$ cat config.mk
export PLATFORM = asap7
export DESIGN_NAME = serial_add_ctrl
export DESIGN_NICKNAME = d
export VERILOG_FILES = /design/src/rtl/serial_add_ctrl.sv
export SDC_FILE = /design/constraint.sdc
export NUM_CORES = 1
export LEC_CHECK = 0
export ABC_CLOCK_PERIOD_IN_PS = 800
export BUFFER_PORTS_ARGS = -buffer_cell BUFx2_ASAP7_75t_R
export CELL_PAD_IN_SITES_DETAIL_PLACEMENT = 2
export CELL_PAD_IN_SITES_GLOBAL_PLACEMENT = 2
export CORE_MARGIN = 1
export CORE_UTILIZATION = 25
export CORNER = WC
export CTS_CLUSTER_DIAMETER = 15
export DETAILED_ROUTE_END_ITERATION = 10
export GPL_TIMING_DRIVEN = 0
export PLACE_DENSITY_LB_ADDON = 0.1
export SYNTH_ARGS = -nofsm -noshare
export SYNTH_HDL_FRONTEND = slang
export SYNTH_SLANG_ARGS = --single-unit
$ cat constraint.sdc
# times in ps, capacitances in fF
create_clock -name clk -period 800 [get_ports clk]
set_clock_uncertainty 5 [all_clocks]
set_input_delay 80 -clock clk [delete_from_list [all_inputs] [get_ports clk]]
set_output_delay 80 -clock clk [all_outputs]
set_load 0.5 [all_outputs]
$ cat src/rtl/serial_add_ctrl.sv
// Bit-serial adder: one full-adder cell sequenced LSB first over WIDTH bits.
// start/busy/done handshake; result and cout held until the next completion.
module fulladder (
    input  logic a,
    input  logic b,
    input  logic c,
    output logic sum,
    output logic carry
);

    assign sum   = a ^ b ^ c;
    assign carry = (a & b) | (c & (a ^ b));

endmodule

module serial_add_ctrl #(
    parameter int WIDTH = 8
) (
    input  logic             clk,
    input  logic             rst_n,
    input  logic             start,
    input  logic [WIDTH-1:0] op_a,
    input  logic [WIDTH-1:0] op_b,
    input  logic             cin,
    output logic             busy,
    output logic             done,
    output logic [WIDTH-1:0] result,
    output logic             cout
);

    localparam int CW_RAW = $clog2(WIDTH + 1);
    localparam int CW     = (CW_RAW < 1) ? 1 : CW_RAW;
    localparam logic [CW-1:0] LAST = CW'(WIDTH - 1);

    typedef enum logic [1:0] {
        IDLE = 2'd0,
        RUN  = 2'd1,
        DONE = 2'd2
    } state_t;

    state_t           state;
    state_t           state_nx;
    logic [WIDTH-1:0] sh_a;
    logic [WIDTH-1:0] sh_b;
    logic [WIDTH-1:0] sh_s;
    logic [WIDTH-1:0] sh_s_nx;
    logic             carry_reg;
    logic [CW-1:0]    cnt;
    logic             last_bit;
    logic             fa_sum;
    logic             fa_carry;

    fulladder u_fa (
        .a     (sh_a[0]),
        .b     (sh_b[0]),
        .c     (carry_reg),
        .sum   (fa_sum),
        .carry (fa_carry)
    );

    // Sum bits enter at the MSB so the LSB lands at bit 0 after WIDTH shifts.
    generate
        if (WIDTH == 1) begin : g_one
            assign sh_s_nx = fa_sum;
        end else begin : g_multi
            assign sh_s_nx = {fa_sum, sh_s[WIDTH-1:1]};
        end
    endgenerate

    assign last_bit = (cnt == LAST);
    assign busy     = (state == RUN);
    assign done     = (state == DONE);

    always_comb begin
        state_nx = state;
        unique case (state)
            IDLE: begin
                if (start) begin
                    state_nx = RUN;
                end
            end
            RUN: begin
                if (last_bit) begin
                    state_nx = DONE;
                end
            end
            DONE: begin
                state_nx = IDLE;
            end
            default: begin
                state_nx = IDLE;
            end
        endcase
    end

    always_ff @(posedge clk or negedge rst_n) begin
        if (!rst_n) begin
            state <= IDLE;
        end else begin
            state <= state_nx;
        end
    end

    always_ff @(posedge clk or negedge rst_n) begin
        if (!rst_n) begin
            sh_a      <= '0;
            sh_b      <= '0;
            sh_s      <= '0;
            carry_reg <= 1'b0;
            cnt       <= '0;
            result    <= '0;
            cout      <= 1'b0;
        end else if (state == IDLE) begin
            if (start) begin
                sh_a      <= op_a;
                sh_b      <= op_b;
                carry_reg <= cin;
                cnt       <= '0;
            end
        end else if (state == RUN) begin
            sh_a      <= sh_a >> 1;
            sh_b      <= sh_b >> 1;
            sh_s      <= sh_s_nx;
            carry_reg <= fa_carry;
            cnt       <= cnt + CW'(1);
            if (last_bit) begin
                result <= sh_s_nx;
                cout   <= fa_carry;
            end
        end
    end

endmodule
* After elaboration in Yosys (flattened, before gate mapping)
Index checks and enable logic that the tools add are counted.
Word-level totals: register bits after elaboration 40, output and inout bits 11, word-level logic and storage cells 41
Cells by class: add/subtract/negate cells 1, eq/ne operators 5, mux-type cells 15, bitwise logic cells 6, reduce and logical (&&, ||, !) cells 6
Operators by type and width (count):
- $mux 8 | 6
- $mux 4 | 3
- $reduce_and 2->1 | 3
- $add 4x1->4 const B | 1
- $eq 4x3->1 const B | 1
- $mux 2 | 2
- $pmux 2 s2 | 1
- $mux 1 | 3
- $reduce_and 3->1 | 1
- $and 1x1->1 | 2
- $eq 2x1->1 const B | 1
- $eq 2x2->1 const B | 1
- $logic_not 2->1 | 1
- $ne 2x1->1 const B | 1
- $ne 2x2->1 const B | 1
- $reduce_bool 2->1 | 1
- $xor 1x1->1 | 2
- $not 1->1 | 1
- $or 1x1->1 | 1

* Depth between registers and ports, before layout
Gate-level depths: netlist of the first run.
depth after elaboration 5, mapped depth 6, mapped depth without buffers 4

* By module
From an unflattened synthesis of the first run, not the netlist that was laid out.
Second synthesis, totals: cells, all modules 189, area, all modules 28.373 um2
By module, submodules not included:
- serial_add_ctrl | times used 1, cells each 186, area an instance 28.023 um2
- fulladder | times used 1, cells each 3, area an instance 0.350 um2

* Worst setup path after synthesis of the first run
No wires, ideal clock.
path kind flip-flop to flip-flop, from register cnt[0], to register result[7], data arrival time 322.8 ps, required time 757.1 ps, setup slack 434.3 ps, cell stages (with the launch flop) 6, buffers on the path 1, period minus slack after synthesis 365.7 ps, cells stage by stage DFFASRHQNx1 > OR3x2 > OR4x1 > BUFx6f > AND2x2 > AOI21x1
Between the ends: cells in the longest elaborated chain, start to end 2
Ends and longest elaborated chain:
- start, declared | RTL line 48 | logic [CW-1:0] cnt;
- start signal, assigned | RTL line 125 | cnt <= cnt + CW'(1);
- $eq 4x3->1 | RTL line 70 | assign last_bit = (cnt == LAST);
- $reduce_and 3->1 (no line)
- end signal, assigned | RTL line 127 | result <= sh_s_nx;
- end, declared | RTL line 27 | output logic [WIDTH-1:0] result,
Every way passes these cells. A chain may end at the register's enable or synchronous reset.

* Worst setup path after layout of the first run
from register state[1], to output busy
Between the ends: cells in the longest elaborated chain, start to end 1
Ends and longest elaborated chain:
- start, declared | RTL line 41 | state_t state;
- start signal, assigned | RTL line 100 | state <= state_nx;
- $eq 2x1->1 | RTL line 71 | assign busy = (state == RUN);
- end, declared | RTL line 25 | output logic busy,
Every way passes these cells.

==> results of run 1 <==
==> metal layers <==
metal  vias to the layer above  GRT usage  wire [um]  share of wire
M6                           0          0          0              0
M7                           -          0          0              0
M2                        1027      0.101        221           0.41
M1                         688          -          -              -
M4                          16     0.0185         45          0.083
M5                           0     0.0113         11          0.020
M3                          72     0.0929        265           0.49
==> final timing paths <==
kind                        endpoint  slack, ps  cells after the start
max in group asynchronous    sh_b[4]        683                      1
hold / removal             result[4]         40                      1
setup reg to reg             sh_a[0]        406                      5
hold reg to reg              sh_b[4]         76                      1
min in group clk             sh_a[7]         47                      3
setup / recovery                busy        300                      4
==> Yosys cell counts, drive strengths merged (8+ instances only) <==
cell,number,area (sq um)
DFFASRHQN,39,14.8
AND2,12,1.11
OA211,15,1.75
INV,22,1.02
AOI21,31,3.62
AND3,8,0.700
BUF,12,1.17
NAND2,16,1.40
==> area by class of cell <==
| type | instances | share of cell area |
|---|---|---|
| multi-input combinational | 100 | 0.311 |
| clock buffer | 6 | 0.0128 |
| tap | 76 | 0.0648 |
| inverter | 22 | 0.0298 |
| clock inverter | 1 | 0.00213 |
| timing repair buffer | 30 | 0.0639 |
| tie | 39 | 0.0499 |
| sequential | 39 | 0.432 |
| buffer | 12 | 0.0341 |
==> through the flow <==
stage	instances	setup slack [ps]	hold slack (ps)	power, uW	util
floorplan	212	434	46.8	191	-
global placement	318	390	77.4	213	0.314
detailed placement	318	392	78.0	214	0.314
CTS	325	290	42.1	234	0.318
global route	325	273	39.0	244	0.318
finish	325	300	40.3	231	0.318
==> report_power, final <==
group | total, uW | internal [uW] | switching (uW) | leakage [uW]
Sequential | 95.1 | 77.4 | 17.6 | 0.0953
Clock | 20.9 | 6.39 | 14.5 | 0.00672
Combinational | 115 | 59.0 | 55.5 | 0.181
Total | 231 | 143 | 87.6 | 0.283
==> kinds of logic after synthesis <==
kind of cell               synth area share
AOI/OAI and AO/OA                     0.240
adders and majority gates           0.00738
DFF                                   0.535
and+or+nand+nor                       0.137
other                               0.00158
buffers and inverters                0.0791
==> flow_summary.toml, run 1 <==
[floorplan]
io_pins = 31
die_w_um = 12.5
rows = 38
die_h_um = 12.5
start_util = 0.257
die_area_sq_um = 157
core_area_sq_um = 107

[global_routing]
grt_overflow = 0
grt_pass1_vias = 1819
grt_usage = 0.0457
grt_pass1_wl_um = 892
grt_max_degree = 40

[routing]
routed_wl_um = 543
via_per_inst = 5.55
dr.pass1.iters = 3
drc = 0
wire_per_inst_um = 1.67
vias = 1803
drtIter0Drc = 54
ant_nets = 0

[clock_network]
cts_setup_buffers = 0
cts.sinks = 39
cts_resized = 0
postCtsHoldBufs = 0
clock_latency_ps = 80
h-tree-depth = 2
cts_tree = "done"
clk_path_buf_depth = 2
cts_buffers = 5
root_buffer = "BUFx2"
clk_pin_slew_ps = 57

[flow_run]
cap_viol_max_count = 0

[sta]
period_minus_slack_ps = 500
hold_viol = 0
fmax_ghz = 2.00
fin_tns_setup_ps = 0
worstMarginPinSlew_ps = 268
finalSetupViolations = 0
maxSlewViolCount = 0
grt_setup_unrepaired = "false"
max_slew_margin = 0.163
final.period_utilization = 0.626

[layout]
final_nets = 270
num-fill-cells = 607
multi_input_area_sq_um = 10.6
seq_area_sq_um = 14.8
diodes = 0
areaGrowthSynthToFinish_pct = 23.8
mostFrequentLayoutCells = "BUFx2 (44), DFFASRHQNx1 (39), TIEHIx1 (39)"
reg_top3 = "result (8), sh_a (8), sh_b (8)"
fin_area_sq_um = 34.2
drive_gt1_frac = 0.329
final_common_cell = "BUFx2"

[logic_synthesis]
synthArstFlopShare = 1.00
ys_types = 26
ys_seq_area_frac = 0.535
synth_top_flop_cell = "DFFASRHQNx1"
yosysWarnings = 1
synth_cells = 174
ys_ff_latch = 39
avgSynthCellArea_sq_um = 0.159
mappedNetlistArea_sq_um = 27.6

[critical_path]
end_kind = "primary output"
crit_start = "state[1]"
required_ps = 715
cpPeakStageDelay_ps = 127
cpMaxStageDelayCell = "DFFASRHQNx1"
cp_top_family = "buffers and inverters"
critical_path_buf_inv_count = 3
path_cells = "BUFx2 -> NAND2x1 -> INVx1 -> BUFx2"
path_max_fanout = 10
cp-start-kind = "register"
critPathArrivalTime_ps = 415
reg2reg_from = "state[0]"
crit_type = "register to primary output"
crit_top_cell = "BUFx2"

[power_and_ir_drop]
ir_worst_vdd_mv = 1.30
p_per_area_nw_per_um2 = 6740
power.leakage_uw = 0.283

[hold_path]
hp-class = "input pin to asynchronous set/reset pin"

[placed_design]
port_buffers = 30
placed_area_sq_um = 33.7
place_hpwl_um = 384
place.gp.congestion = 0.497

[outcome]
status = "finished, final reports clean"
Note: power is estimated with default switching activity, not from simulation.
==> run 2: changes to the inputs <==
- ABC_CLOCK_PERIOD_IN_PS: 800 -> 440
- clock period: 800 -> 440 ps (I/O delays scaled with it)
==> run 2 against run 1 <==
- total power is 82% higher
- clock-buffer cell count stayed put
- non-clock buffer count is 1 higher
- die area stayed put
- combinational power is 83% higher
- first-iteration DRC count is 1.9% lower
- global-route usage hardly changed
- sequential share of layout area is 0.17 points lower
- utilization is 0.12 points higher
- critical path type unchanged
==> flow_summary.toml, run 2 (same netlist as run 1, synthesis figures left out) <==
[routing]
wire_per_inst_um = 1.67
dr.pass1.iters = 2
vias = 1780
routed_wl_um = 544
ant_nets = 0
drc = 0
via_per_inst = 5.46
drtIter0Drc = 53

[floorplan]
start_util = 0.257
rows = 38
die_h_um = 12.5
io_pins = 31
core_area_sq_um = 107
die_area_sq_um = 157
die_w_um = 12.5

[outcome]
status = "finished, final reports clean"

[power_and_ir_drop]
p_seq_frac = 0.410
p_int_uw = 260
power.leakage_uw = 0.286
power_frac_comb = 0.499
p_per_area_nw_per_um2 = 12200
clkPwrFrac = 0.091
swShare = 0.380
p_sw_uw = 160
ir_worst_vdd_mv = 2.37

[layout]
drive_gt1_frac = 0.336
final_cells = 326
areaGrowthSynthToFinish_pct = 24.3
final_common_cell = "BUFx2"
final_nets = 271
diodes = 0
utilization = 0.320
mostFrequentLayoutCells = "BUFx2 (45), DFFASRHQNx1 (39), TIEHIx1 (39)"
reg_top3 = "result (8), sh_a (8), sh_b (8)"

[critical_path]
cpPeakStageDelay_ps = 128
end_kind = "primary output"
crit_type = "register to primary output"
cpMaxStageDelayCell = "DFFASRHQNx1"
reg2reg_from = "state[0]"
crit_top_cell = "INVx1"
critical_path_buf_inv_count = 3
required_ps = 391
worst-r2r-cell-count = 5
cp-start-kind = "register"
r2r_slack_ps = 39
path_max_fanout = 8
cp_top_family = "flip-flops"
path_cells = "INVx1 -> NAND2x2 -> INVx1 -> BUFx2"
critPathArrivalTime_ps = 365
regToRegEndpoint = "sh_a[0]"

[hold_path]
hp-class = "input pin to asynchronous set/reset pin"

[sta]
fmax_ghz = 2.41
worstMarginPinSlew_ps = 268
max_slew_margin = 0.163
grt_setup_unrepaired = "false"
finalSetupViolations = 0
hold_viol = 0
period_minus_slack_ps = 414
maxSlewViolCount = 0
final.period_utilization = 0.942
fin_tns_setup_ps = 0

[clock_network]
postCtsHoldBufs = 0
clk_pin_slew_ps = 57
clk_path_buf_depth = 2
h-tree-depth = 2
clock_latency_ps = 79
cts.sinks = 39
root_buffer = "BUFx2"
cts_buffers = 5
cts_tree = "done"

[placed_design]
place_hpwl_um = 384
dp.cells = 318
port_buffers = 30
place.gp.congestion = 0.497

[flow_run]
cap_viol_max_count = 0

[global_routing]
grt_overflow = 0
grt_pass1_vias = 1829
grt_pass1_wl_um = 897
grt_usage = 0.0458
grt_max_degree = 40
[run 2: cell types whose count changed in the layout (fill, tap and decap cells not counted), sizes merged]
| cell | previous run | this run |
|---|---|---|
| BUF | 48 | 49 |
[run 2: timing repair]
action / in CTS / in global routing
gates resized for setup: 1 / 0
setup endpoints to repair: 1 / 0
setup buffers: 1 / 0
hold endpoints to repair: 0 / 0
[run 2: worst register-to-register path, delay by kind of cell, from the launching register on]
family | cells | stage delay (ps)
flip-flops | 1 | 122
AO/OA/AOI/OAI | 3 | 145
buffers and inverters | 2 | 104
[run 2: area by class of cell]
class | count | area, sq um
plain buffers | 12 | 1.17
clock buffers | 6 | 0.437
clock inverters | 1 | 0.0729
fillers | 610 | 73.1
inverters | 22 | 1.02
multi-input cells | 100 | 10.7
flip-flops and latches | 39 | 14.8
well taps | 76 | 2.22
tie cells | 39 | 1.71
repair buffers | 31 | 2.26
[run 2: worst max-delay path by stage]
stage	from	end	slack (ps)	cells after the start
4_1_cts	state[0]	busy	21	4
6_report	state[0]	busy	26	4
3_3_place_gp	state[0]	sh_a[4]	47	5
2_1_floorplan	cnt[0]	result[7]	74	5
5_1_grt	state[0]	busy	7	4
3_5_place_dp	state[0]	sh_a[1]	48	5
[run 2: power by group through the flow]
stage               Clock [uW]  Combinational [uW]  Sequential (uW)
floorplan                    0                 177              171
global placement             0                 211              176
detailed placement           0                 212              176
CTS                       40.1                 214              173
global route              42.6                 226              176
finish                    38.2                 210              172
[run 2: routing by layer]
layer	up-vias	GRT usage	routed length (um)	share of wire
M1	690	-	-	-
M2	1008	0.101	226	0.42
M3	66	0.0933	261	0.48
M4	16	0.0185	43	0.079
M5	0	0.0113	11	0.020
M6	0	0	0	0
M7	-	0	0	0
[run 2: metrics by stage]
step	power, uW	worst slack (ps)	hold slack, ps	instance area [sq um]
after floorplan	348	74.3	10.8	29.3
after global placement	387	46.6	77.4	33.7
after detailed placement	388	48.0	78.0	33.7
after CTS	427	20.7	6.08	34.4
after global routing	444	6.51	3.00	34.4
final	421	25.7	4.61	34.4
==> run 3: changes to the inputs <==
- CORE_UTILIZATION: 25 -> 35
==> run 3 against run 2 <==
- sequential cell count is the same
- register-to-register slack lost 2 ps
- wire length shrank 5.9%
- critical path depth is the same
- non-clock buffer count grew 2
- sequential power is essentially flat
- global-route usage grew 1.1 points
- hold slack lost 1.9 ps
- critical path type unchanged
- largest cell class unchanged
==> flow_summary.toml, run 3 (same netlist as run 1, synthesis figures left out) <==
[power_and_ir_drop]
swShare = 0.370
power_frac_comb = 0.489
ir_worst_vdd_mv = 2.57
power.leakage_uw = 0.295
p_seq_frac = 0.399
clkPwrFrac = 0.112
p_int_uw = 272
p_per_area_nw_per_um2 = 12600
p_sw_uw = 160

[floorplan]
io_pins = 31
core_area_sq_um = 76.5
die_h_um = 10.9
start_util = 0.361
rows = 32
die_w_um = 10.9
die_area_sq_um = 119

[global_routing]
grt_max_degree = 40
grt_overflow = 0
grt_pass1_wl_um = 882
grt_usage = 0.0570
grt_pass1_vias = 1860

[critical_path]
worst-r2r-cell-count = 5
reg2reg_from = "state[0]"
crit_type = "register to primary output"
path_max_fanout = 8
endpoint = "busy"
regToRegEndpoint = "sh_a[4]"
worst-path-stages = 4
crit_start = "state[0]"
critPathArrivalTime_ps = 365
path_cells = "INVx1 -> NAND2x2 -> INVx1 -> BUFx2"
crit_top_cell = "INVx1"
r2r_slack_ps = 37
cpMaxStageDelayCell = "DFFASRHQNx1"
cp-start-kind = "register"
end_kind = "primary output"
critical_path_buf_inv_count = 3
cp_top_family = "flip-flops"
cpPeakStageDelay_ps = 130
required_ps = 391

[routing]
wire_per_inst_um = 1.62
drc = 0
dr.pass1.iters = 2
m3_length_um = 254
drtIter0Drc = 40
m4_length_um = 21
ant_nets = 0
via_per_inst = 5.81
wl_m2_um = 221
vias = 1841
routed_wl_um = 512

[sta]
maxSlewViolCount = 0
final.period_utilization = 0.942
finalSetupViolations = 0
worstMarginPinSlew_ps = 268
grt_setup_unrepaired = "false"
fin_tns_setup_ps = 0
hold_viol = 0
period_minus_slack_ps = 414
fmax_ghz = 2.41
max_slew_margin = 0.162

[clock_network]
clk_path_buf_depth = 2
h-tree-depth = 2
cts.sinks = 39
cts_tree = "done"
clock_latency_ps = 80
postCtsHoldBufs = 0
root_buffer = "BUFx2"
cts_buffers = 5
clk_pin_slew_ps = 56

[layout]
num-fill-cells = 495
areaGrowthSynthToFinish_pct = 24.5
final_nets = 273
drive_gt1_frac = 0.344
utilization = 0.450
final_common_cell = "BUFx2"
reg_top3 = "result (8), sh_a (8), sh_b (8)"
diodes = 0
mostFrequentLayoutCells = "BUFx2 (47), DFFASRHQNx1 (39), TIEHIx1 (39)"

[placed_design]
place_hpwl_um = 376
place.gp.congestion = 0.505
port_buffers = 30

[outcome]
status = "finished, final reports clean"

[hold_path]
hp-class = "input pin to asynchronous set/reset pin"

[flow_run]
cap_viol_max_count = 0
run 3: cell types whose count changed in the layout (fill, tap and decap cells not counted), sizes merged:
| cell | delta |
|---|---|
| BUF | +4 |
| INV | -1 |
run 3: area by class of cell:
| type | instances | area [sq um] | share of cell area |
|---|---|---|---|
| inverter | 22 | 1.02 | 0.0296 |
| buffer | 12 | 1.17 | 0.0339 |
| tap | 64 | 1.87 | 0.0542 |
| tie | 39 | 1.71 | 0.0496 |
| multi-input combinational | 100 | 10.7 | 0.310 |
| timing repair buffer | 33 | 2.41 | 0.0699 |
| sequential | 39 | 14.8 | 0.429 |
| clock buffer | 8 | 0.787 | 0.0229 |
run 3: worst min path at each step:
stage,start,to
2_1_floorplan,rst_n,carry_reg
3_3_place_gp,sh_a[1],sh_a[1]
3_5_place_dp,sh_a[1],sh_a[1]
4_1_cts,op_b[2],sh_b[2]
5_1_grt,op_a[5],sh_a[5]
6_report,rst_n,result[5]
run 3: repair_timing:
action	in CTS	in global routing
resized for setup	1	0
endpoints found under the setup margin	1	1
setup buffers	0	3
hold endpoints to repair	0	0
run 3: per-stage QoR:
stage / worst slack [ps] / hold WS, ps / instances / cell area [sq um] / total power, uW
final: 25.6 / 2.72 / 317 / 34.4 / 432
after global routing: 0.914 / 2.84 / 317 / 34.4 / 453
after CTS: 8.00 / 7.85 / 314 / 34.2 / 436
after detailed placement: 52.6 / 77.8 / 306 / 33.4 / 387
after global placement: 51.6 / 76.6 / 306 / 33.4 / 384
after floorplan: 74.3 / 10.8 / 212 / 29.3 / 348
run 3: power groups by stage:
stage | sequential [uW] | clock, uW | combinational, uW
floorplan | 171 | 0 | 177
detailed placement | 176 | 0 | 211
global placement | 175 | 0 | 209
finish | 172 | 48.6 | 211
global route | 176 | 52.4 | 225
CTS | 173 | 49.7 | 213
run 3: per-layer routing:
metal,part of all wire,track usage,up-vias
M6,0,0,0
M3,0.50,0.114,60
M4,0.041,0.0177,19
M2,0.43,0.128,1067
M1,-,-,695
M7,0,0,-
M5,0.027,0.0184,0
